The PDK used here is IHP SG13G2 with a modified .lib file: the timing, capacitance and power values were changed, while the .lef, .gds and wire RC files are unchanged. All results below are for the modified .lib, and differ from what the original PDK gives.

===== src/rtl/vga_timing_pkg.sv =====
// Timing sets and decode helpers shared by the raster timing generator.
package vga_timing_pkg;

  localparam int SVGA_H_ACTIVE = 800;
  localparam int SVGA_H_FP     = 40;
  localparam int SVGA_H_SYNC   = 128;
  localparam int SVGA_H_BP     = 88;
  localparam int SVGA_V_ACTIVE = 600;
  localparam int SVGA_V_FP     = 1;
  localparam int SVGA_V_SYNC   = 4;
  localparam int SVGA_V_BP     = 23;

  localparam int VGA_H_ACTIVE  = 640;
  localparam int VGA_H_FP      = 16;
  localparam int VGA_H_SYNC    = 96;
  localparam int VGA_H_BP      = 48;
  localparam int VGA_V_ACTIVE  = 480;
  localparam int VGA_V_FP      = 10;
  localparam int VGA_V_SYNC    = 2;
  localparam int VGA_V_BP      = 33;

  function automatic int h_total(input int act, input int fp, input int sync, input int bp);
    return act + fp + sync + bp;
  endfunction

  function automatic int v_total(input int act, input int fp, input int sync, input int bp);
    return act + fp + sync + bp;
  endfunction

  // Half-open span test [lo, hi); an empty span (lo >= hi) never matches.
  function automatic logic in_span(input int cnt, input int lo, input int hi);
    return (cnt >= lo) && (cnt < hi);
  endfunction

  function automatic logic sync_level(input logic on, input logic pol);
    return on ? pol : ~pol;
  endfunction

endpackage


===== src/rtl/vga_wrap_cnt.sv =====
// Enabled modulo-(MAX+1) counter; wrap flags the enabled step that returns to 0.
module vga_wrap_cnt #(
  parameter int CW  = 11,
  parameter int MAX = 1055
) (
  input  logic          clk,
  input  logic          w_rst,
  input  logic          ce,
  output logic [CW-1:0] cnt,
  output logic          wrap
);

  localparam logic [CW-1:0] LAST = CW'(MAX);

  assign wrap = ce && (cnt == LAST);

  always_ff @(posedge clk) begin
    if (w_rst)   cnt <= '0;
    else if (ce) cnt <= wrap ? '0 : cnt + CW'(1);
  end

endmodule


===== src/rtl/vga_timing_gen.sv =====
// Parametrised raster timing generator with registered decode outputs.
// Optional VGA_TIMING_FRAME_CNT_EN adds a 16-bit frame counter port.
module vga_timing_gen
  import vga_timing_pkg::*;
#(
  parameter int CW        = 11,
  parameter int H_ACTIVE  = SVGA_H_ACTIVE,
  parameter int H_FP      = SVGA_H_FP,
  parameter int H_SYNC    = SVGA_H_SYNC,
  parameter int H_BP      = SVGA_H_BP,
  parameter int V_ACTIVE  = SVGA_V_ACTIVE,
  parameter int V_FP      = SVGA_V_FP,
  parameter int V_SYNC    = SVGA_V_SYNC,
  parameter int V_BP      = SVGA_V_BP,
  parameter bit HS_POL    = 1'b1,
  parameter bit VS_POL    = 1'b1,
  parameter int WIN_Y_STA = 60,
  parameter int WIN_Y_END = 540
) (
  input  logic          clk,
  input  logic          w_rst,
  input  logic          ce,
  output logic [CW-1:0] pos_x,
  output logic [CW-1:0] pos_y,
  output logic          hsync,
  output logic          vsync,
  output logic          active,
  output logic          window,
  output logic          line_start,
  output logic          frame_start
`ifdef VGA_TIMING_FRAME_CNT_EN
  ,
  output logic [15:0]   frame_cnt
`endif
);

  localparam int H_TOTAL = h_total(H_ACTIVE, H_FP, H_SYNC, H_BP);
  localparam int V_TOTAL = v_total(V_ACTIVE, V_FP, V_SYNC, V_BP);

  logic [CW-1:0] hcnt, vcnt;
  logic          h_wrap, v_wrap;
  logic          origin;

  vga_wrap_cnt #(.CW(CW), .MAX(H_TOTAL-1)) u_hcnt (
    .clk(clk), .w_rst(w_rst), .ce(ce), .cnt(hcnt), .wrap(h_wrap)
  );

  vga_wrap_cnt #(.CW(CW), .MAX(V_TOTAL-1)) u_vcnt (
    .clk(clk), .w_rst(w_rst), .ce(h_wrap), .cnt(vcnt), .wrap(v_wrap)
  );

  // origin marks that the counters currently sit at (0,0).
  always_ff @(posedge clk) begin
    if (w_rst)   origin <= 1'b1;
    else if (ce) origin <= v_wrap;
  end

  logic h_act, v_act, act, hs_on, vs_on, win_on;

  always_comb begin
    h_act  = int'(hcnt) < H_ACTIVE;
    v_act  = int'(vcnt) < V_ACTIVE;
    act    = h_act && v_act;
    hs_on  = in_span(int'(hcnt), H_ACTIVE + H_FP, H_ACTIVE + H_FP + H_SYNC);
    vs_on  = in_span(int'(vcnt), V_ACTIVE + V_FP, V_ACTIVE + V_FP + V_SYNC);
    win_on = act && in_span(int'(vcnt), WIN_Y_STA, WIN_Y_END);
  end

  always_ff @(posedge clk) begin
    if (w_rst) begin
      pos_x       <= '0;
      pos_y       <= '0;
      hsync       <= ~HS_POL;
      vsync       <= ~VS_POL;
      active      <= 1'b0;
      window      <= 1'b0;
      line_start  <= 1'b0;
      frame_start <= 1'b0;
    end else if (ce) begin
      pos_x       <= act ? hcnt : '0;
      pos_y       <= act ? vcnt : '0;
      hsync       <= sync_level(hs_on, HS_POL);
      vsync       <= sync_level(vs_on, VS_POL);
      active      <= act;
      window      <= win_on;
      line_start  <= (hcnt == '0);
      frame_start <= origin;
    end else begin
      line_start  <= 1'b0;
      frame_start <= 1'b0;
    end
  end

`ifdef VGA_TIMING_FRAME_CNT_EN
  // The first frame after reset is frame 0, so skip the first origin.
  logic seen_frame;

  always_ff @(posedge clk) begin
    if (w_rst) begin
      frame_cnt  <= '0;
      seen_frame <= 1'b0;
    end else if (ce && origin) begin
      seen_frame <= 1'b1;
      if (seen_frame) frame_cnt <= frame_cnt + 16'd1;
    end
  end
`endif

endmodule


===== config.mk =====
export PLATFORM = ihp-sg13g2
export DESIGN_NAME = vga_timing_gen
export DESIGN_NICKNAME = d
export VERILOG_FILES = /design/src/rtl/vga_timing_pkg.sv /design/src/rtl/vga_wrap_cnt.sv /design/src/rtl/vga_timing_gen.sv
export SDC_FILE = /design/constraint.sdc
export NUM_CORES = 1
export LEC_CHECK = 0
export BUFFER_PORTS_ARGS = -buffer_cell sg13g2_buf_2
export CORE_AREA = 20 20 114 117
export CTS_CLUSTER_SIZE = 7
export DETAILED_ROUTE_END_ITERATION = 8
export DIE_AREA = 0 0 134 137
export LIB_FILES = /design/modified/sg13g2_stdcell_typ_1p20V_25C.lib
export PLACE_DENSITY = 0.75
export SETUP_SLACK_MARGIN = 0.5
export SYNTH_ARGS = -nofsm -noshare
export SYNTH_HDL_FRONTEND = slang
export SYNTH_SLANG_ARGS = --single-unit

===== constraint.sdc =====
create_clock -name clk -period 1.8 [get_ports clk]
set_input_delay 0.18 -clock clk [delete_from_list [all_inputs] [get_ports clk]]
set_output_delay 0.18 -clock clk [all_outputs]
set_load 0.01 [all_outputs]

===== ihp-sg13g2_excerpts/config.mk =====
# Some lines of ihp-sg13g2/config.mk
# A value set with ?= is a default, which the design's own settings replace.
export DONT_USE_CELLS += \
sg13g2_lgcp_1 \
sg13g2_sighold \
sg13g2_slgcp_1 \
sg13g2_dfrbp_2
export MIN_ROUTING_LAYER    ?= Metal2
export MAX_ROUTING_LAYER    ?= Metal5

===== ihp-sg13g2_excerpts/tech.lef =====
# Some lines of ihp-sg13g2/lef/sg13g2_tech.lef
LAYER Metal2
  TYPE ROUTING ;
  DIRECTION VERTICAL ;
  PITCH 0.48 ;
  WIDTH 0.20 ;
END Metal2
LAYER Metal3
  TYPE ROUTING ;
  DIRECTION HORIZONTAL ;
  PITCH 0.42 ;
  WIDTH 0.20 ;
END Metal3
LAYER Metal4
  TYPE ROUTING ;
  DIRECTION VERTICAL ;
  PITCH 0.48 ;
  WIDTH 0.20 ;
END Metal4
LAYER Metal5
  TYPE ROUTING ;
  DIRECTION HORIZONTAL ;
  PITCH 0.42 ;
  WIDTH 0.20 ;
END Metal5
# Some lines of ihp-sg13g2/lef/sg13g2_stdcell.lef
SITE CoreSite
  CLASS CORE ;
  SIZE 0.48 BY 3.78 ;
END CoreSite

===== ihp-sg13g2_excerpts/setRC.tcl =====
# Some lines of ihp-sg13g2/setRC.tcl
# Resistance in kohm and capacitance in pF, per um of wire. Final timing uses extracted values instead.
set_layer_rc -layer Metal2 -resistance 2.53519E-03 -capacitance 1.69121E-04
set_layer_rc -layer Metal3 -resistance 1.54329E-03 -capacitance 1.82832E-04
set_layer_rc -layer Metal4 -resistance 6.31424E-04 -capacitance 1.66454E-04
set_layer_rc -layer Metal5 -resistance 6.84051E-04 -capacitance 8.57431E-05
set_wire_rc -signal -resistance 2.07259E-03 -capacitance 1.73072E-04
set_wire_rc -clock -resistance 2.48603E-03 -capacitance 1.44812E-04

===== ihp-sg13g2_excerpts/modified/cells.lib =====
/* modified .lib: these are not the original PDK's values */
/* An excerpt, not the whole library; the values are the modified ones that the flow read. Cells:
   for some kinds of gate, the type with the most total area after synthesis of run 1. Some cells of
   the worst setup path after synthesis of run 1 are included. Delay tables are given for some arcs
   of that path, cut to the rows and columns near its slews and loads. Where several tables fit an
   arc's edges, the slowest sets its delay; tables that set no delay on this path are left out. The
   other tables are samples, cut to their first index points. Other cells, attributes and tables are
   omitted. */
/* /design/modified/sg13g2_stdcell_typ_1p20V_25C.lib (modified) */
library (sg13g2_stdcell_typ_1p20V_25C) {
  delay_model : table_lookup;
  capacitive_load_unit (1,pf);
  leakage_power_unit : "1pW";
  time_unit : "1ns";
  voltage_unit : "1V";
  nom_voltage : 1.2;
  power_lut_template (POWER_7x7ds1) {
    variable_1 : input_transition_time;
    variable_2 : total_output_net_capacitance;
  }
  lu_table_template (TIMING_DELAY_7x7ds1) {
    variable_1 : input_net_transition;
    variable_2 : total_output_net_capacitance;
  }
  power_lut_template (passive_POWER_7x1ds1) {
    variable_1 : input_transition_time;
  }
  cell (sg13g2_a21oi_1) {
    area : 9.072;
    cell_leakage_power : 132.793;
    pin (Y) {
      direction : "output";
      function : "!((A1*A2)+B1)";
      max_capacitance : 0.3;
      timing () {
        related_pin : "A1";
        timing_sense : negative_unate;
        timing_type : combinational;
        cell_rise (TIMING_DELAY_7x7ds1) {
          index_1 ("0.0186, 0.0966");
          index_2 ("0.001, 0.0234, 0.039");
          values ( \
            "0.0722417, 0.275203, 0.413853", \
            "0.111878, 0.325189, 0.464493" \
          );
        }
      }
    }
    pin (A1) {
      direction : "input";
      capacitance : 0.00247141;
    }
    pin (A2) {
      direction : "input";
      capacitance : 0.00250058;
    }
    pin (B1) {
      direction : "input";
      capacitance : 0.0023602;
    }
  }
  cell (sg13g2_and3_1) {
    area : 12.7008;
    cell_leakage_power : 249.325;
    pin (X) {
      direction : "output";
      function : "(A*B*C)";
      max_capacitance : 0.3;
    }
    pin (A) {
      direction : "input";
      capacitance : 0.00228215;
    }
    pin (B) {
      direction : "input";
      capacitance : 0.00226297;
    }
    pin (C) {
      direction : "input";
      capacitance : 0.00227023;
    }
  }
  cell (sg13g2_and4_1) {
    area : 14.5152;
    pin (X) {
      direction : "output";
      function : "(A*B*C*D)";
      max_capacitance : 0.3;
      timing () {
        related_pin : "D";
        timing_sense : positive_unate;
        timing_type : combinational;
        cell_rise (TIMING_DELAY_7x7ds1) {
          index_1 ("0.0186, 0.0966");
          index_2 ("0.001, 0.0234");
          values ( \
            "0.21509, 0.342673", \
            "0.258133, 0.386306" \
          );
        }
      }
    }
    pin (A) {
      direction : "input";
      capacitance : 0.00213279;
    }
    pin (B) {
      direction : "input";
      capacitance : 0.00224621;
    }
    pin (C) {
      direction : "input";
      capacitance : 0.00224207;
    }
    pin (D) {
      direction : "input";
      capacitance : 0.00224924;
    }
  }
  cell (sg13g2_buf_1) {
    area : 7.2576;
    cell_leakage_power : 136.793;
    pin (X) {
      direction : "output";
      function : "A";
      max_capacitance : 0.3;
    }
    pin (A) {
      direction : "input";
      capacitance : 0.00185598;
    }
  }
  cell (sg13g2_buf_2) {
    area : 9.072;
    pin (X) {
      direction : "output";
      function : "A";
      max_capacitance : 0.6;
      timing () {
        related_pin : "A";
        timing_sense : positive_unate;
        timing_type : combinational;
        cell_rise (TIMING_DELAY_7x7ds1) {
          index_1 ("0.0186, 0.0966");
          index_2 ("0.001, 0.0468");
          values ( \
            "0.0515828, 0.116106", \
            "0.0860277, 0.151545" \
          );
        }
      }
    }
    pin (A) {
      direction : "input";
      capacitance : 0.00214779;
    }
  }
  cell (sg13g2_dfrbpq_1) {
    area : 48.9888;
    cell_leakage_power : 627.935;
    pin (Q) {
      direction : "output";
      function : "IQ";
      max_capacitance : 0.3;
      timing () {
        related_pin : "CLK";
        timing_sense : non_unate;
        timing_type : rising_edge;
        cell_rise (TIMING_DELAY_7x7ds1) {
          index_1 ("0.0186, 0.0966");
          index_2 ("0.001, 0.0234");
          values ( \
            "0.167254, 0.237065", \
            "0.207455, 0.277881" \
          );
        }
      }
    }
    pin (CLK) {
      direction : "input";
      capacitance : 0.00312974;
      internal_power () {
        rise_power (passive_POWER_7x1ds1) {
          index_1 ("0.0186, 0.0966");
          values ( \
            "0.015576, 0.0150313" \
          );
        }
      }
    }
    pin (D) {
      direction : "input";
      capacitance : 0.00160417;
    }
    pin (RESET_B) {
      direction : "input";
      capacitance : 0.00574793;
    }
    ff (IQ,IQN) {
      clear : "RESET_B'";
      clocked_on : "CLK";
      next_state : "D";
    }
  }
  cell (sg13g2_inv_1) {
    area : 5.4432;
    cell_leakage_power : 130.417;
    pin (Y) {
      direction : "output";
      function : "!(A)";
      max_capacitance : 0.3;
      timing () {
        related_pin : "A";
        timing_sense : negative_unate;
        timing_type : combinational;
        cell_rise (TIMING_DELAY_7x7ds1) {
          index_1 ("0.0186, 0.0966");
          index_2 ("0.001, 0.0234");
          values ( \
            "0.0187139, 0.0772562", \
            "0.0362484, 0.115915" \
          );
        }
      }
    }
    pin (A) {
      direction : "input";
      capacitance : 0.00346961;
    }
  }
  cell (sg13g2_nand2_1) {
    area : 7.2576;
    cell_leakage_power : 157.616;
    pin (Y) {
      direction : "output";
      function : "!(A*B)";
      max_capacitance : 0.3;
      internal_power () {
        related_pin : "B";
        rise_power (POWER_7x7ds1) {
          index_1 ("0.0186, 0.0966, 0.174");
          index_2 ("0.001, 0.0234, 0.039");
          values ( \
            "0.00351021, 0.00377571, 0.0037313", \
            "0.0032357, 0.00353075, 0.0035401", \
            "0.00344505, 0.00341978, 0.00348655" \
          );
        }
      }
    }
    pin (A) {
      direction : "input";
      capacitance : 0.00346312;
    }
    pin (B) {
      direction : "input";
      capacitance : 0.00357374;
    }
  }
  cell (sg13g2_nand4_1) {
    area : 10.8864;
    pin (Y) {
      direction : "output";
      function : "!(A*B*C*D)";
      max_capacitance : 0.3;
      timing () {
        related_pin : "D";
        timing_sense : negative_unate;
        timing_type : combinational;
        cell_fall (TIMING_DELAY_7x7ds1) {
          index_1 ("0.0186, 0.0966");
          index_2 ("0.001, 0.0234");
          values ( \
            "0.0763198, 0.240019", \
            "0.10009, 0.266786" \
          );
        }
      }
    }
    pin (A) {
      direction : "input";
      capacitance : 0.00344524;
    }
    pin (B) {
      direction : "input";
      capacitance : 0.00361241;
    }
    pin (C) {
      direction : "input";
      capacitance : 0.00363488;
    }
    pin (D) {
      direction : "input";
      capacitance : 0.00359921;
    }
  }
  cell (sg13g2_nor2_1) {
    area : 7.2576;
    cell_leakage_power : 120.239;
    pin (Y) {
      direction : "output";
      function : "!(A+B)";
      max_capacitance : 0.3;
    }
    pin (A) {
      direction : "input";
      capacitance : 0.00331434;
    }
    pin (B) {
      direction : "input";
      capacitance : 0.00318178;
    }
  }
  cell (sg13g2_nor3_1) {
    area : 9.072;
    pin (Y) {
      direction : "output";
      function : "!(A+B+C)";
      max_capacitance : 0.3;
      timing () {
        related_pin : "B";
        timing_sense : negative_unate;
        timing_type : combinational;
        cell_rise (TIMING_DELAY_7x7ds1) {
          index_1 ("0.0186, 0.0966, 0.174");
          index_2 ("0.001, 0.0234");
          values ( \
            "0.057063, 0.216132", \
            "0.0771863, 0.239115", \
            "0.0899384, 0.260106" \
          );
        }
      }
    }
    pin (A) {
      direction : "input";
      capacitance : 0.00328197;
    }
    pin (B) {
      direction : "input";
      capacitance : 0.00329426;
    }
    pin (C) {
      direction : "input";
      capacitance : 0.00315965;
    }
  }
  cell (sg13g2_o21ai_1) {
    area : 9.072;
    cell_leakage_power : 145.636;
    pin (Y) {
      direction : "output";
      function : "!((A1+A2)*B1)";
      max_capacitance : 0.3;
      timing () {
        related_pin : "A1";
        timing_sense : negative_unate;
        timing_type : combinational;
        cell_rise (TIMING_DELAY_7x7ds1) {
          index_1 ("0.0186, 0.0966, 0.174");
          index_2 ("0.001, 0.0234, 0.039");
          values ( \
            "0.0895676, 0.29966, 0.443519", \
            "0.127767, 0.343083, 0.48732", \
            "0.152605, 0.380245, 0.525011" \
          );
        }
      }
      internal_power () {
        related_pin : "B1";
        rise_power (POWER_7x7ds1) {
          index_1 ("0.0186, 0.0966, 0.174");
          index_2 ("0.001, 0.0234");
          values ( \
            "0.00203685, 0.00265452", \
            "0.00185239, 0.00237064", \
            "0.00203072, 0.00219666" \
          );
        }
      }
    }
    pin (A1) {
      direction : "input";
      capacitance : 0.0028321;
    }
    pin (A2) {
      direction : "input";
      capacitance : 0.0028061;
    }
    pin (B1) {
      direction : "input";
      capacitance : 0.00269609;
    }
  }
  cell (sg13g2_or4_1) {
    area : 14.5152;
    cell_leakage_power : 162.583;
    pin (X) {
      direction : "output";
      function : "(A+B+C+D)";
      max_capacitance : 0.3;
      timing () {
        related_pin : "A";
        timing_sense : positive_unate;
        timing_type : combinational;
        cell_rise (TIMING_DELAY_7x7ds1) {
          index_1 ("0.0186, 0.0966");
          index_2 ("0.001, 0.0234");
          values ( \
            "0.0614705, 0.124844", \
            "0.100673, 0.163907" \
          );
        }
      }
    }
    pin (A) {
      direction : "input";
      capacitance : 0.00245846;
    }
    pin (B) {
      direction : "input";
      capacitance : 0.00237229;
    }
    pin (C) {
      direction : "input";
      capacitance : 0.00234117;
    }
    pin (D) {
      direction : "input";
      capacitance : 0.00226318;
    }
  }
  cell (sg13g2_tiehi) {
    area : 7.2576;
    cell_leakage_power : 78.3892;
    pin (L_HI) {
      direction : "output";
      function : "1";
    }
  }
  cell (sg13g2_xnor2_1) {
    area : 14.5152;
    cell_leakage_power : 227.877;
    pin (Y) {
      direction : "output";
      function : "!(A^B)";
      max_capacitance : 0.3;
    }
    pin (A) {
      direction : "input";
      capacitance : 0.00646506;
    }
    pin (B) {
      direction : "input";
      capacitance : 0.00585156;
    }
  }
  cell (sg13g2_xor2_1) {
    area : 14.5152;
    pin (X) {
      direction : "output";
      function : "(A^B)";
      max_capacitance : 0.3;
      timing () {
        related_pin : "B";
        timing_sense : positive_unate;
        timing_type : combinational;
        when : "!A";
        cell_fall (TIMING_DELAY_7x7ds1) {
          index_1 ("0.0966, 0.174");
          index_2 ("0.001, 0.0234");
          values ( \
            "0.118909, 0.185006", \
            "0.141439, 0.209199" \
          );
        }
      }
    }
    pin (A) {
      direction : "input";
      capacitance : 0.00660706;
    }
    pin (B) {
      direction : "input";
      capacitance : 0.00590595;
    }
  }
}

# results with the modified .lib
==> Cells and area after synthesis of run 1, for the excerpt's cell types <==
{ "synth_cell_usage": {"columns": ["cell", "count", "area_um2"], "rows": [
  ["dfrbpq_1", 49, 2400.5],
  ["o21ai_1", 28, 254.0],
  ["nand2_1", 34, 246.8],
  ["xnor2_1", 15, 217.7],
  ["nor2_1", 27, 196.0],
  ["inv_1", 23, 125.2],
  ["nand4_1", 10, 108.9],
  ["nor3_1", 10, 90.7],
  ["buf_1", 12, 87.1],
  ["a21oi_1", 9, 81.6],
  ["and3_1", 3, 38.1],
  ["buf_2", 4, 36.3],
  ["and4_1", 2, 29.0],
  ["or4_1", 2, 29.0],
  ["xor2_1", 2, 29.0],
  ["tiehi", 1, 7.3],
  ["other types (16)", 28, 342.9],
  ["total", 259, 4320.0]
]} }

==> Worst setup path after synthesis of run 1, arc by arc <==
No wires, ideal clock.
{ "synth_launch": {"path_type": "reg2reg", "launch_clock_arrival_ns": 0.0000} }
{ "synth_path_arcs": {"columns": ["cell", "pins", "edge_in_out", "input_transition_ns", "load_pF", "arc_delay_ns"], "rows": [
  ["dfrbpq_1", "CLK -> Q", "rise -> rise", 0.0000, 0.0194, 0.2148],
  ["and4_1", "D -> X", "rise -> rise", 0.0938, 0.0019, 0.2616],
  ["buf_1", "A -> X", "rise -> rise", 0.0538, 0.0170, 0.1029],
  ["and4_1", "C -> X", "rise -> rise", 0.0726, 0.0022, 0.2459],
  ["buf_2", "A -> X", "rise -> rise", 0.0564, 0.0171, 0.0911],
  ["nand4_1", "D -> Y", "rise -> fall", 0.0436, 0.0058, 0.1193],
  ["xor2_1", "B -> X", "fall -> fall", 0.0991, 0.0033, 0.1264],
  ["nor3_1", "B -> Y", "fall -> rise", 0.0578, 0.0016, 0.0714]
]} }
{ "synth_capture": {"arrival_ns": 1.2335, "t_required_ns": 1.6652, "path_slack_ns": 0.4317} }

# results with the modified .lib
==> flow_metrics.env, run 1 <==
export IMPL_routed_wl_metal4_um=215
export IMPL_antenna_cells_inserted=0
export IMPL_place_port_buffers=28
export IMPL_place_gp_congestion=0.485
export IMPL_number_of_placement_rows=24
export IMPL_numClockSinks=49
export IMPL_skew_ns=0.00409
export IMPL_grt_max_degree=9
export IMPL_synth_top_cell_by_area="dfrbpq_1"
export IMPL_final_number_of_max_transition_violations=0
export IMPL_grt_pass1_vias=2016
export IMPL_finalHoldViolations=0
export IMPL_total_power_per_unit_cell_area_nw_per_um2=523
export IMPL_die_h_um=137
export IMPL_setup_reg_to_reg_worst_slack_ns=0.50
export IMPL_cts_tree="built"
export IMPL_cp_cell_sequence="and4_2 > and4_2 > buf_1 > nand3_1 > xnor2_1 > nor2_1"
export IMPL_critPathCapture="u_hcnt.cnt[9]"
export IMPL_yosys_register_bits=49
export IMPL_finish_net_count=371
export IMPL_worstSetupPathDepth=6
export IMPL_post_synth_num_cell_types=32
export IMPL_grt_pass1_wl_mm=11.5
export IMPL_die_w_um=134
export IMPL_via_count=1976
export IMPL_start_util_pct=50.9
export IMPL_rr_startpoint="u_hcnt.cnt[1]"
export IMPL_synthMostInstantiatedCell="dfrbpq_1"
export IMPL_syn_instance_count=259
export IMPL_max_slew_margin_rel_pct=88.1
export IMPL_post_cts_hold_buffer_count=0
export IMPL_clk_transition_reported_paths_ns=0.05
export IMPL_detail_route_vias_per_cell=5.30
export IMPL_cts_made_buffers=9
export IMPL_outcome="complete, no violations"
export IMPL_worstSetupPathType="flip-flop to flip-flop"
export IMPL_detail_route_first_pass_iterations=4
export IMPL_critPathBufInv=1
export IMPL_reg2reg_to="u_hcnt.cnt[9]"
export IMPL_synth_avg_cell_area_um2=16.7
export IMPL_register_to_register_path_depth=6
export IMPL_post_route_min_period_ns=1.30
export IMPL_number_of_drc_markers_in_iteration_0=179
export IMPL_pins_over_their_fanout_limit=0
export IMPL_p_leak_nw=302
export IMPL_post_route_period_util_pct=72.1
export IMPL_fmax_ghz=0.771
export IMPL_synth_largest_type_area_fraction_pct=55.6
export IMPL_grt_util_all_layers_pct=5.56
export IMPL_busiest_layer="Metal2"
export IMPL_synthesis_area_um2=4320
export IMPL_post_synth_most_frequent_cells="49 x dfrbpq_1, 34 x nand2_1, 28 x o21ai_1, 27 x nor2_1, 23 x inv_1"
export IMPL_setup_worst_path_start="u_hcnt.cnt[1]"
export IMPL_end_kind="flip-flop"
export IMPL_drc=0
export IMPL_globalRoutemetal2Util_pct=13.2
export IMPL_setup_viol_count_final=0
export IMPL_grt_setup_unrepaired="true"
export IMPL_clk_path_buf_depth=2
export IMPL_htreeDepth=3
export IMPL_ant_nets=0
export IMPL_hpwl_mm=5.29
export IMPL_fin_util_pct=61.6
export IMPL_cp_max_fo=6
export IMPL_slowest_stage="and4_2"
export IMPL_insertion_delay_ns=0.21
export IMPL_sequential_cell_area_um2=2430
export IMPL_nFillCells=458
export IMPL_dr_wl_metal3_mm=3.35
export IMPL_worst_ep_arrival_time_ns=1.38
export IMPL_multi_input_comb_area_um2=1590
export IMPL_fp_dieArea_um2=18400
export IMPL_worstHoldPathType="input port to flip-flop"
export IMPL_worst_endpoint_required_ns=1.88
export IMPL_sequential_fraction_of_the_synthesis_area_pct=55.6
export IMPL_crit_top_cell="and4_2"
export IMPL_num_tap_cells=0
export IMPL_grt_antenna_before_repair=0
export IMPL_tightest_slew_ns=0.298
export IMPL_wirelength_mm=7.28
export IMPL_flow_area_growth_from_synthesis_pct=21.2
export IMPL_groute_layer_metal4_usage_pct=0
export IMPL_vdd_ir_drop_worst_uv=3080
export IMPL_post_route_cells_drive_above_1_share_pct=17.4
export IMPL_ys_dominant_reg_cell="dfrbpq_1"
export IMPL_routedWlPerCell_um=19.5
export IMPL_globalRouteOverflowTotal=0
export IMPL_cp_start_kind="flip-flop"
export IMPL_layout_cell_area_non_filler_um2=5230
export IMPL_wl_metal2_mm=3.71
export IMPL_placed_area_um2=4810
export IMPL_grt_use_metal3_pct=9.42
export IMPL_maxCapViolCount=0
export IMPL_root_buffer="buf_4"
export IMPL_cpPeakStageDelay_ns=0.31
export IMPL_cpLargestDelayFamily="simple AND/OR/NAND/NOR gates"
export IMPL_io_pins=31
export IMPL_synth_top_cells_by_area="dfrbpq_1 56%, o21ai_1 5.9%, nand2_1 5.7%"
export IMPL_yosys_warnings=1
export IMPL_setup_tns_final_ns=0
export IMPL_floorplan_core_area_um2=8490
[worst reg2reg max path, delay by kind of cell, from the launching register on]
| family | cells | stage delay [ns] |
|---|---|---|
| DFF | 1 | 0.23 |
| buffers and inverters | 1 | 0.09 |
| and+or+nand+nor | 4 | 0.74 |
| xor gates and xnor gates | 1 | 0.12 |
[per-stage QoR]
stage | hold slack, ns | std cells | worst slack, ns | total power (W)
2_1_floorplan | 0.257 | 308 | 0.503 | 0.00217
3_3_place_gp | 0.276 | 329 | 0.351 | 0.00219
3_5_place_dp | 0.278 | 329 | 0.289 | 0.00219
4_1_cts | 0.130 | 354 | 0.503 | 0.00274
5_1_grt | 0.128 | 373 | 0.439 | 0.00279
6_report | 0.139 | 373 | 0.502 | 0.00274
[worst min path at each step]
stage / from / end / slack [ns] / cells past startpoint
after CTS: w_rst / u_hcnt.cnt[3] / 0.13 / 2
after detailed placement: origin / frame_start / 0.28 / 2
after global placement: origin / frame_start / 0.28 / 2
after floorplan: origin / frame_start / 0.26 / 2
final: w_rst / u_hcnt.cnt[3] / 0.14 / 2
after global routing: w_rst / u_hcnt.cnt[4] / 0.13 / 2
[power by group]
part	total (W)	switching [W]	internal, W
Clock	0.000567	0.000258	0.000308
Combinational	0.0000732	0.0000451	0.0000281
Sequential	0.00210	0.00000685	0.00209
Total	0.00274	0.000310	0.00243
[cell type report]
cell class                      count  area share (%)
Tie cell                           51            7.07
Inverter                           23            2.39
Multi-Input combinational cell    166            30.5
Clock buffer                        9            2.50
Clock inverter                      7           0.728
Timing Repair Buffer               68            10.5
Sequential cell                    49            46.3
[what timing repair did]
item / 4_1_cts / 5_1_grt
pin swaps: 6 / 12
cloned: 0 / 0
setup buffers: 9 / 19
gates resized for setup: 8 / 17
setup endpoints to repair: 28 / 33
[registers in the layout, summed over array words and instances, names as in the netlist]
signal,cells
frame_start,1
vsync,1
line_start,1
origin,1
u_hcnt.cnt,11
active,1
pos_x,10
pos_y,10
window,1
u_vcnt.cnt,11
hsync,1
[cell families (layout without fill, tap and decap cells)]
logic type      Yosys count  in the layout  synth area share, %
simple gates            109            109                 22.0
xor+xnor                 17             17                 5.71
compound gates           40             40                 8.65
flops                    49             49                 55.6
buf+inv                  42            107                 7.69
other cells               2             51                0.336
[layout by cell type, fill, tap and decap left out, drive strengths merged]
cell and n:
nand2b 1, xnor2 15, nor2 27, or4 2
nor4 3, tielo 2, and4 2, nand2 34
a21oi 10, or3 1, nand3 9, dfrbpq 49
and3 3, nand4 10, tiehi 49, or2 3
nand3b 1, o21ai 28, nor3 10, a21o 1
xor2 2, inv 30, buf 77, a22oi 1
and2 2, nor2b 1
[per-layer routing]
layer / share of wire [%] / up-vias
Metal3: 46 / 57
Metal4: 3.0 / 0
Metal2: 51 / 856
Metal1: - / 1063
Metal5: 0 / -
Power figures use the tool's default switching activity.
==> run 2: changes to the inputs <==
==> constraint.sdc (replaced) <==
create_clock -name clk -period 1.3 [get_ports clk]
set_input_delay 0.13 -clock clk [delete_from_list [all_inputs] [get_ports clk]]
set_output_delay 0.13 -clock clk [all_outputs]
set_load 0.01 [all_outputs]
# results with the modified .lib
==> flow_metrics.env, run 2 (synthesis gave the netlist of run 1 again) <==
export IMPL_root_buffer="buf_4"
export IMPL_end_kind="flip-flop"
export IMPL_fp_dieArea_um2=18400
export IMPL_htreeDepth=3
export IMPL_largestRegisters="u_hcnt.cnt: 11 flops, u_vcnt.cnt: 11 flops"
export IMPL_antenna_cells_inserted=0
export IMPL_number_of_cells_on_the_worst_hold_path=2
export IMPL_place_gp_congestion=0.485
export IMPL_detail_route_first_pass_iterations=4
export IMPL_register_to_register_path_depth=8
export IMPL_place_port_buffers=28
export IMPL_fin_util_pct=68.4
export IMPL_worst_ep_arrival_time_ns=1.32
export IMPL_p_leak_nw=275
export IMPL_nFillCells=393
export IMPL_holdPathEnd="u_vcnt.cnt[0]"
export IMPL_maxCapViolCount=0
export IMPL_worstHoldPathType="input port to flip-flop"
export IMPL_grt_pass1_vias=2145
export IMPL_final_hold_worst_slack_ns=0.0887
export IMPL_cts_tree="built"
export IMPL_floorplan_core_area_um2=8490
export IMPL_flow_area_growth_from_synthesis_pct=34.5
export IMPL_routedWlPerCell_um=20.6
export IMPL_pins_over_their_fanout_limit=0
export IMPL_worst_endpoint_required_ns=1.37
export IMPL_detail_route_vias_per_cell=5.27
export IMPL_ant_nets=0
export IMPL_outcome="complete, no violations"
export IMPL_grt_util_all_layers_pct=6.18
export IMPL_die_w_um=134
export IMPL_reg2reg_to="u_vcnt.cnt[9]"
export IMPL_hpwl_mm=5.50
export IMPL_numClockSinks=49
export IMPL_grt_max_degree=9
export IMPL_io_pins=31
export IMPL_setup_viol_count_final=0
export IMPL_worstSetupPathType="flip-flop to flip-flop"
export IMPL_max_slew_margin_rel_pct=93.1
export IMPL_number_of_placement_rows=24
export IMPL_post_route_cells_drive_above_1_share_pct=24.6
export IMPL_post_cts_hold_buffer_count=0
export IMPL_skew_ns=0.00414
export IMPL_globalRouteOverflowTotal=0
export IMPL_grt_pass1_wl_mm=12.8
export IMPL_insertion_delay_ns=0.20
export IMPL_vdd_ir_drop_worst_uv=5770
export IMPL_finish_net_count=405
export IMPL_grt_setup_unrepaired="true"
export IMPL_total_power_per_unit_cell_area_nw_per_um2=678
export IMPL_post_route_min_period_ns=1.25
export IMPL_mostFrequentLayoutCells="49 x tiehi, 46 x buf_1, 43 x buf_2"
export IMPL_cp_start_kind="flip-flop"
export IMPL_num_tap_cells=0
export IMPL_clk_path_buf_depth=2
export IMPL_start_util_pct=50.9
export IMPL_grt_antenna_before_repair=0
export IMPL_final_number_of_max_transition_violations=0
export IMPL_number_of_drc_markers_in_iteration_0=161
export IMPL_drc=0
export IMPL_die_h_um=137
export IMPL_finalHoldViolations=0
export IMPL_layout_commonest_cell="tiehi"
export IMPL_tightest_slew_ns=0.173
export IMPL_cp_max_fo=5
export IMPL_rr_startpoint="u_hcnt.cnt[4]"
export IMPL_origin_of_the_worst_min_delay_path="w_rst"
export IMPL_fmax_ghz=0.797
export IMPL_wirelength_mm=8.40
export IMPL_setup_reg_to_reg_worst_slack_ns=0.05
export IMPL_clk_transition_reported_paths_ns=0.05
export IMPL_setup_tns_final_ns=0
export IMPL_via_count=2144
export IMPL_post_route_period_util_pct=96.5
export IMPL_cts_made_buffers=9
## run 2: area by class of cell
cell class,count,area (um2),area share (%)
Multi-Input combinational cell,166,1670,28.7
Timing Repair Buffer,102,1030,17.7
Clock buffer,12,174,3.00
Clock inverter,4,21.8,0.375
Inverter,23,127,2.19
Tie cell,51,370,6.37
Sequential cell,49,2420,41.7
## run 2: worst max-delay path, cell delays in order, from the launching register on
cell	delay, ns
dfrbpq_2	0.21
buf_2	0.08
nand4_1	0.18
nor4_2	0.15
buf_8	0.11
buf_8	0.06
nand2_2	0.04
o21ai_1	0.15
a21oi_1	0.14
## run 2: how the worst max path moves through the flow
stage,start,endpoint,slack (ns),cells after the start
final,u_hcnt.cnt[4],u_vcnt.cnt[9],0.05,8
after global routing,u_hcnt.cnt[1],u_vcnt.cnt[9],-0.01,8
after CTS,u_hcnt.cnt[4],u_hcnt.cnt[9],0.12,6
after detailed placement,u_hcnt.cnt[4],u_hcnt.cnt[9],0.03,6
after global placement,u_hcnt.cnt[4],u_hcnt.cnt[9],0.08,6
after floorplan,u_hcnt.cnt[1],u_hcnt.cnt[10],0.003,8
## run 2: stage by stage
step	area [um2]	setup slack [ns]	instances	power [W]
2_1_floorplan	4750	0.00335	308	0.00301
4_1_cts	5610	0.119	394	0.00395
5_1_grt	5810	-0.0104	407	0.00403
3_5_place_dp	4990	0.0257	347	0.00304
3_3_place_gp	4990	0.0772	347	0.00303
6_report	5810	0.0455	407	0.00394
## run 2: per-layer routing
layer | GRT usage [%] | wire length [um]
Metal5 | 0 | 0
Metal4 | 0.100 | 428
Metal3 | 10.2 | 3810
Metal2 | 14.9 | 4160
## run 2: power breakdown
group          total (W)  switching, W  internal [W]
registers        0.00290    0.00000590       0.00289
clock network   0.000902      0.000356      0.000546
logic           0.000139     0.0000719     0.0000670
total            0.00394      0.000434       0.00351
## run 2: timing repair
item	in CTS	in global routing
pin swaps	24	12
setup buffers	31	13
gates resized for setup	41	18
endpoints found under the setup margin	46	47
==> run 3: changes to the inputs <==
--- a/config.mk
+++ b/config.mk
@@ -12,6 +12,7 @@
 export DIE_AREA = 0 0 134 137
 export LIB_FILES = /design/modified/sg13g2_stdcell_typ_1p20V_25C.lib
 export PLACE_DENSITY = 0.75
+export RECOVER_POWER = 50
 export SETUP_SLACK_MARGIN = 0.5
 export SYNTH_ARGS = -nofsm -noshare
 export SYNTH_HDL_FRONTEND = slang
# results with the modified .lib
==> flow_metrics.env, run 3 (synthesis gave the netlist of run 1 again) <==
export IMPL_wirelength_mm=8.38
export IMPL_clk_transition_reported_paths_ns=0.05
export IMPL_origin_of_the_worst_min_delay_path="w_rst"
export IMPL_ant_nets=0
export IMPL_setup_reg_to_reg_worst_slack_ns=0.03
export IMPL_holdPathEnd="u_vcnt.cnt[0]"
export IMPL_final_hold_worst_slack_ns=0.0898
export IMPL_insertion_delay_ns=0.20
export IMPL_pins_over_their_fanout_limit=0
export IMPL_clk_path_buf_depth=2
export IMPL_grt_setup_unrepaired="true"
export IMPL_slowest_stage="dfrbpq_2"
export IMPL_outcome="complete, no violations"
export IMPL_num_tap_cells=0
export IMPL_post_route_period_util_pct=97.5
export IMPL_total_power_per_unit_cell_area_nw_per_um2=686
export IMPL_flow_area_growth_from_synthesis_pct=32.8
export IMPL_globalRouteOverflowTotal=0
export IMPL_comb_power_share_pct=3.4
export IMPL_cp_cell_sequence="buf_2 > nand4_1 > nor4_2 > buf_8 > buf_8 > nand2_2 > o21ai_1 > a21oi_1"
export IMPL_fmax_ghz=0.789
export IMPL_seq_power_share_pct=73.7
export IMPL_end_kind="flip-flop"
export IMPL_number_of_drc_markers_in_iteration_0=151
export IMPL_netSwitchingFraction_pct=11.0
export IMPL_worst_endpoint_required_ns=1.37
export IMPL_skew_ns=0.00438
export IMPL_placed_area_um2=4990
export IMPL_worstHoldPathType="input port to flip-flop"
export IMPL_place_gp_congestion=0.485
export IMPL_power_net_switching_w=0.000434
export IMPL_numClockSinks=49
export IMPL_fp_dieArea_um2=18400
export IMPL_number_of_placement_rows=24
export IMPL_floorplan_core_area_um2=8490
export IMPL_p_leak_nw=271
export IMPL_finish_net_count=405
export IMPL_largestRegisters="u_hcnt.cnt: 11 flops, u_vcnt.cnt: 11 flops"
export IMPL_grt_max_degree=9
export IMPL_power_w=0.00394
export IMPL_start_util_pct=50.9
export IMPL_crit_top_cell="buf_8"
export IMPL_cts_tree="built"
export IMPL_tightest_slew_ns=0.172
export IMPL_routedWlPerCell_um=20.6
export IMPL_finalHoldViolations=0
export IMPL_setup_viol_count_final=0
export IMPL_register_to_register_path_depth=8
export IMPL_grt_util_all_layers_pct=6.18
export IMPL_layout_cell_area_non_filler_um2=5740
export IMPL_maxCapViolCount=0
export IMPL_layout_commonest_cell="buf_1"
export IMPL_worst_ep_arrival_time_ns=1.33
export IMPL_grt_antenna_before_repair=0
export IMPL_root_buffer="buf_4"
export IMPL_grt_pass1_vias=2145
export IMPL_max_slew_margin_rel_pct=93.1
export IMPL_via_count=2149
export IMPL_cpPeakStageDelay_ns=0.21
export IMPL_rr_startpoint="u_hcnt.cnt[4]"
export IMPL_cts_made_buffers=9
export IMPL_cp_max_fo=5
export IMPL_antenna_cells_inserted=0
export IMPL_mostFrequentLayoutCells="76 x buf_1, 49 x tiehi, 39 x dfrbpq_1"
export IMPL_io_pins=31
export IMPL_p_clk_share_pct=22.9
export IMPL_place_port_buffers=28
export IMPL_worstSetupPathType="flip-flop to flip-flop"
export IMPL_vdd_ir_drop_worst_uv=11300
export IMPL_grt_pass1_wl_mm=12.8
export IMPL_internal_power_w=0.00350
export IMPL_cp_start_kind="flip-flop"
export IMPL_drc=0
export IMPL_detail_route_vias_per_cell=5.28
export IMPL_reg2reg_to="u_vcnt.cnt[9]"
export IMPL_htreeDepth=3
export IMPL_post_cts_hold_buffer_count=0
export IMPL_post_route_cells_drive_above_1_share_pct=16.0
export IMPL_die_w_um=134
export IMPL_number_of_cells_on_the_worst_hold_path=2
export IMPL_detail_route_first_pass_iterations=4
export IMPL_die_h_um=137
export IMPL_post_route_min_period_ns=1.27
export IMPL_final_number_of_max_transition_violations=0
export IMPL_hpwl_mm=5.50
[run 3: changes by cell type in the layout (fill, tap and decap cells not counted), moves of 3 or more]
cell	before	now
buf_1	46	76
nor2_1	23	26
nor2_2	4	1
buf_2	43	13
[run 3: final cells by class]
cell class                      instances  area, um2
Timing Repair Buffer                  102        976
Clock buffer                           12        174
Multi-Input combinational cell        166       1650
Inverter                               23        127
Fill cell                             424       2750
Sequential cell                        49       2420
Clock inverter                          4       21.8
Tie cell                               51        370
[run 3: worst max path at each step]
stage,from,endpoint,slack [ns],cells after the start
6_report,u_hcnt.cnt[4],u_vcnt.cnt[9],0.03,8
3_5_place_dp,u_hcnt.cnt[4],u_hcnt.cnt[9],0.03,6
5_1_grt,u_hcnt.cnt[1],u_vcnt.cnt[9],-0.009,8
4_1_cts,u_hcnt.cnt[4],u_hcnt.cnt[9],0.12,6
3_3_place_gp,u_hcnt.cnt[4],u_hcnt.cnt[9],0.08,6
2_1_floorplan,u_hcnt.cnt[1],u_hcnt.cnt[10],0.003,8
[run 3: power by group through the flow]
stage	clock network, W	registers (W)	logic [W]
floorplan	0	0.00294	0.0000771
global placement	0	0.00294	0.0000972
detailed placement	0	0.00294	0.0000983
CTS	0.000922	0.00290	0.000125
global route	0.000977	0.00290	0.000148
finish	0.000902	0.00290	0.000134
[run 3: worst max-delay path: cells and delay by family, from the launching register on]
kind,cells,cell delay [ns]
simple gates,3,0.38
flops,1,0.21
compound gates,2,0.29
buf+inv,3,0.25
[run 3: through the flow]
step	std cells	TNS (ns)	worst slack, ns	util [%]
5_1_grt	407	-0.0172	-0.00902	67.6
6_report	407	0	0.0321	67.6
2_1_floorplan	308	0	0.00335	-
4_1_cts	394	0	0.119	66.1
3_5_place_dp	347	0	0.0257	58.7
3_3_place_gp	347	0	0.0772	58.7
[run 3: routing by layer]
metal   wire (um)  track usage [%]  up-vias
Metal2       4020             14.9      928
Metal1          -                -     1127
Metal3       3810             10.2       94
Metal5          0                0        -
Metal4        550            0.100        0
[run 3: timing repair]
item | CTS | global route
pin swaps | 24 | 12
endpoints found under the setup margin | 46 | 47
endpoints found under the hold margin | 0 | 0
setup buffers | 31 | 13
gates resized for setup | 41 | 18
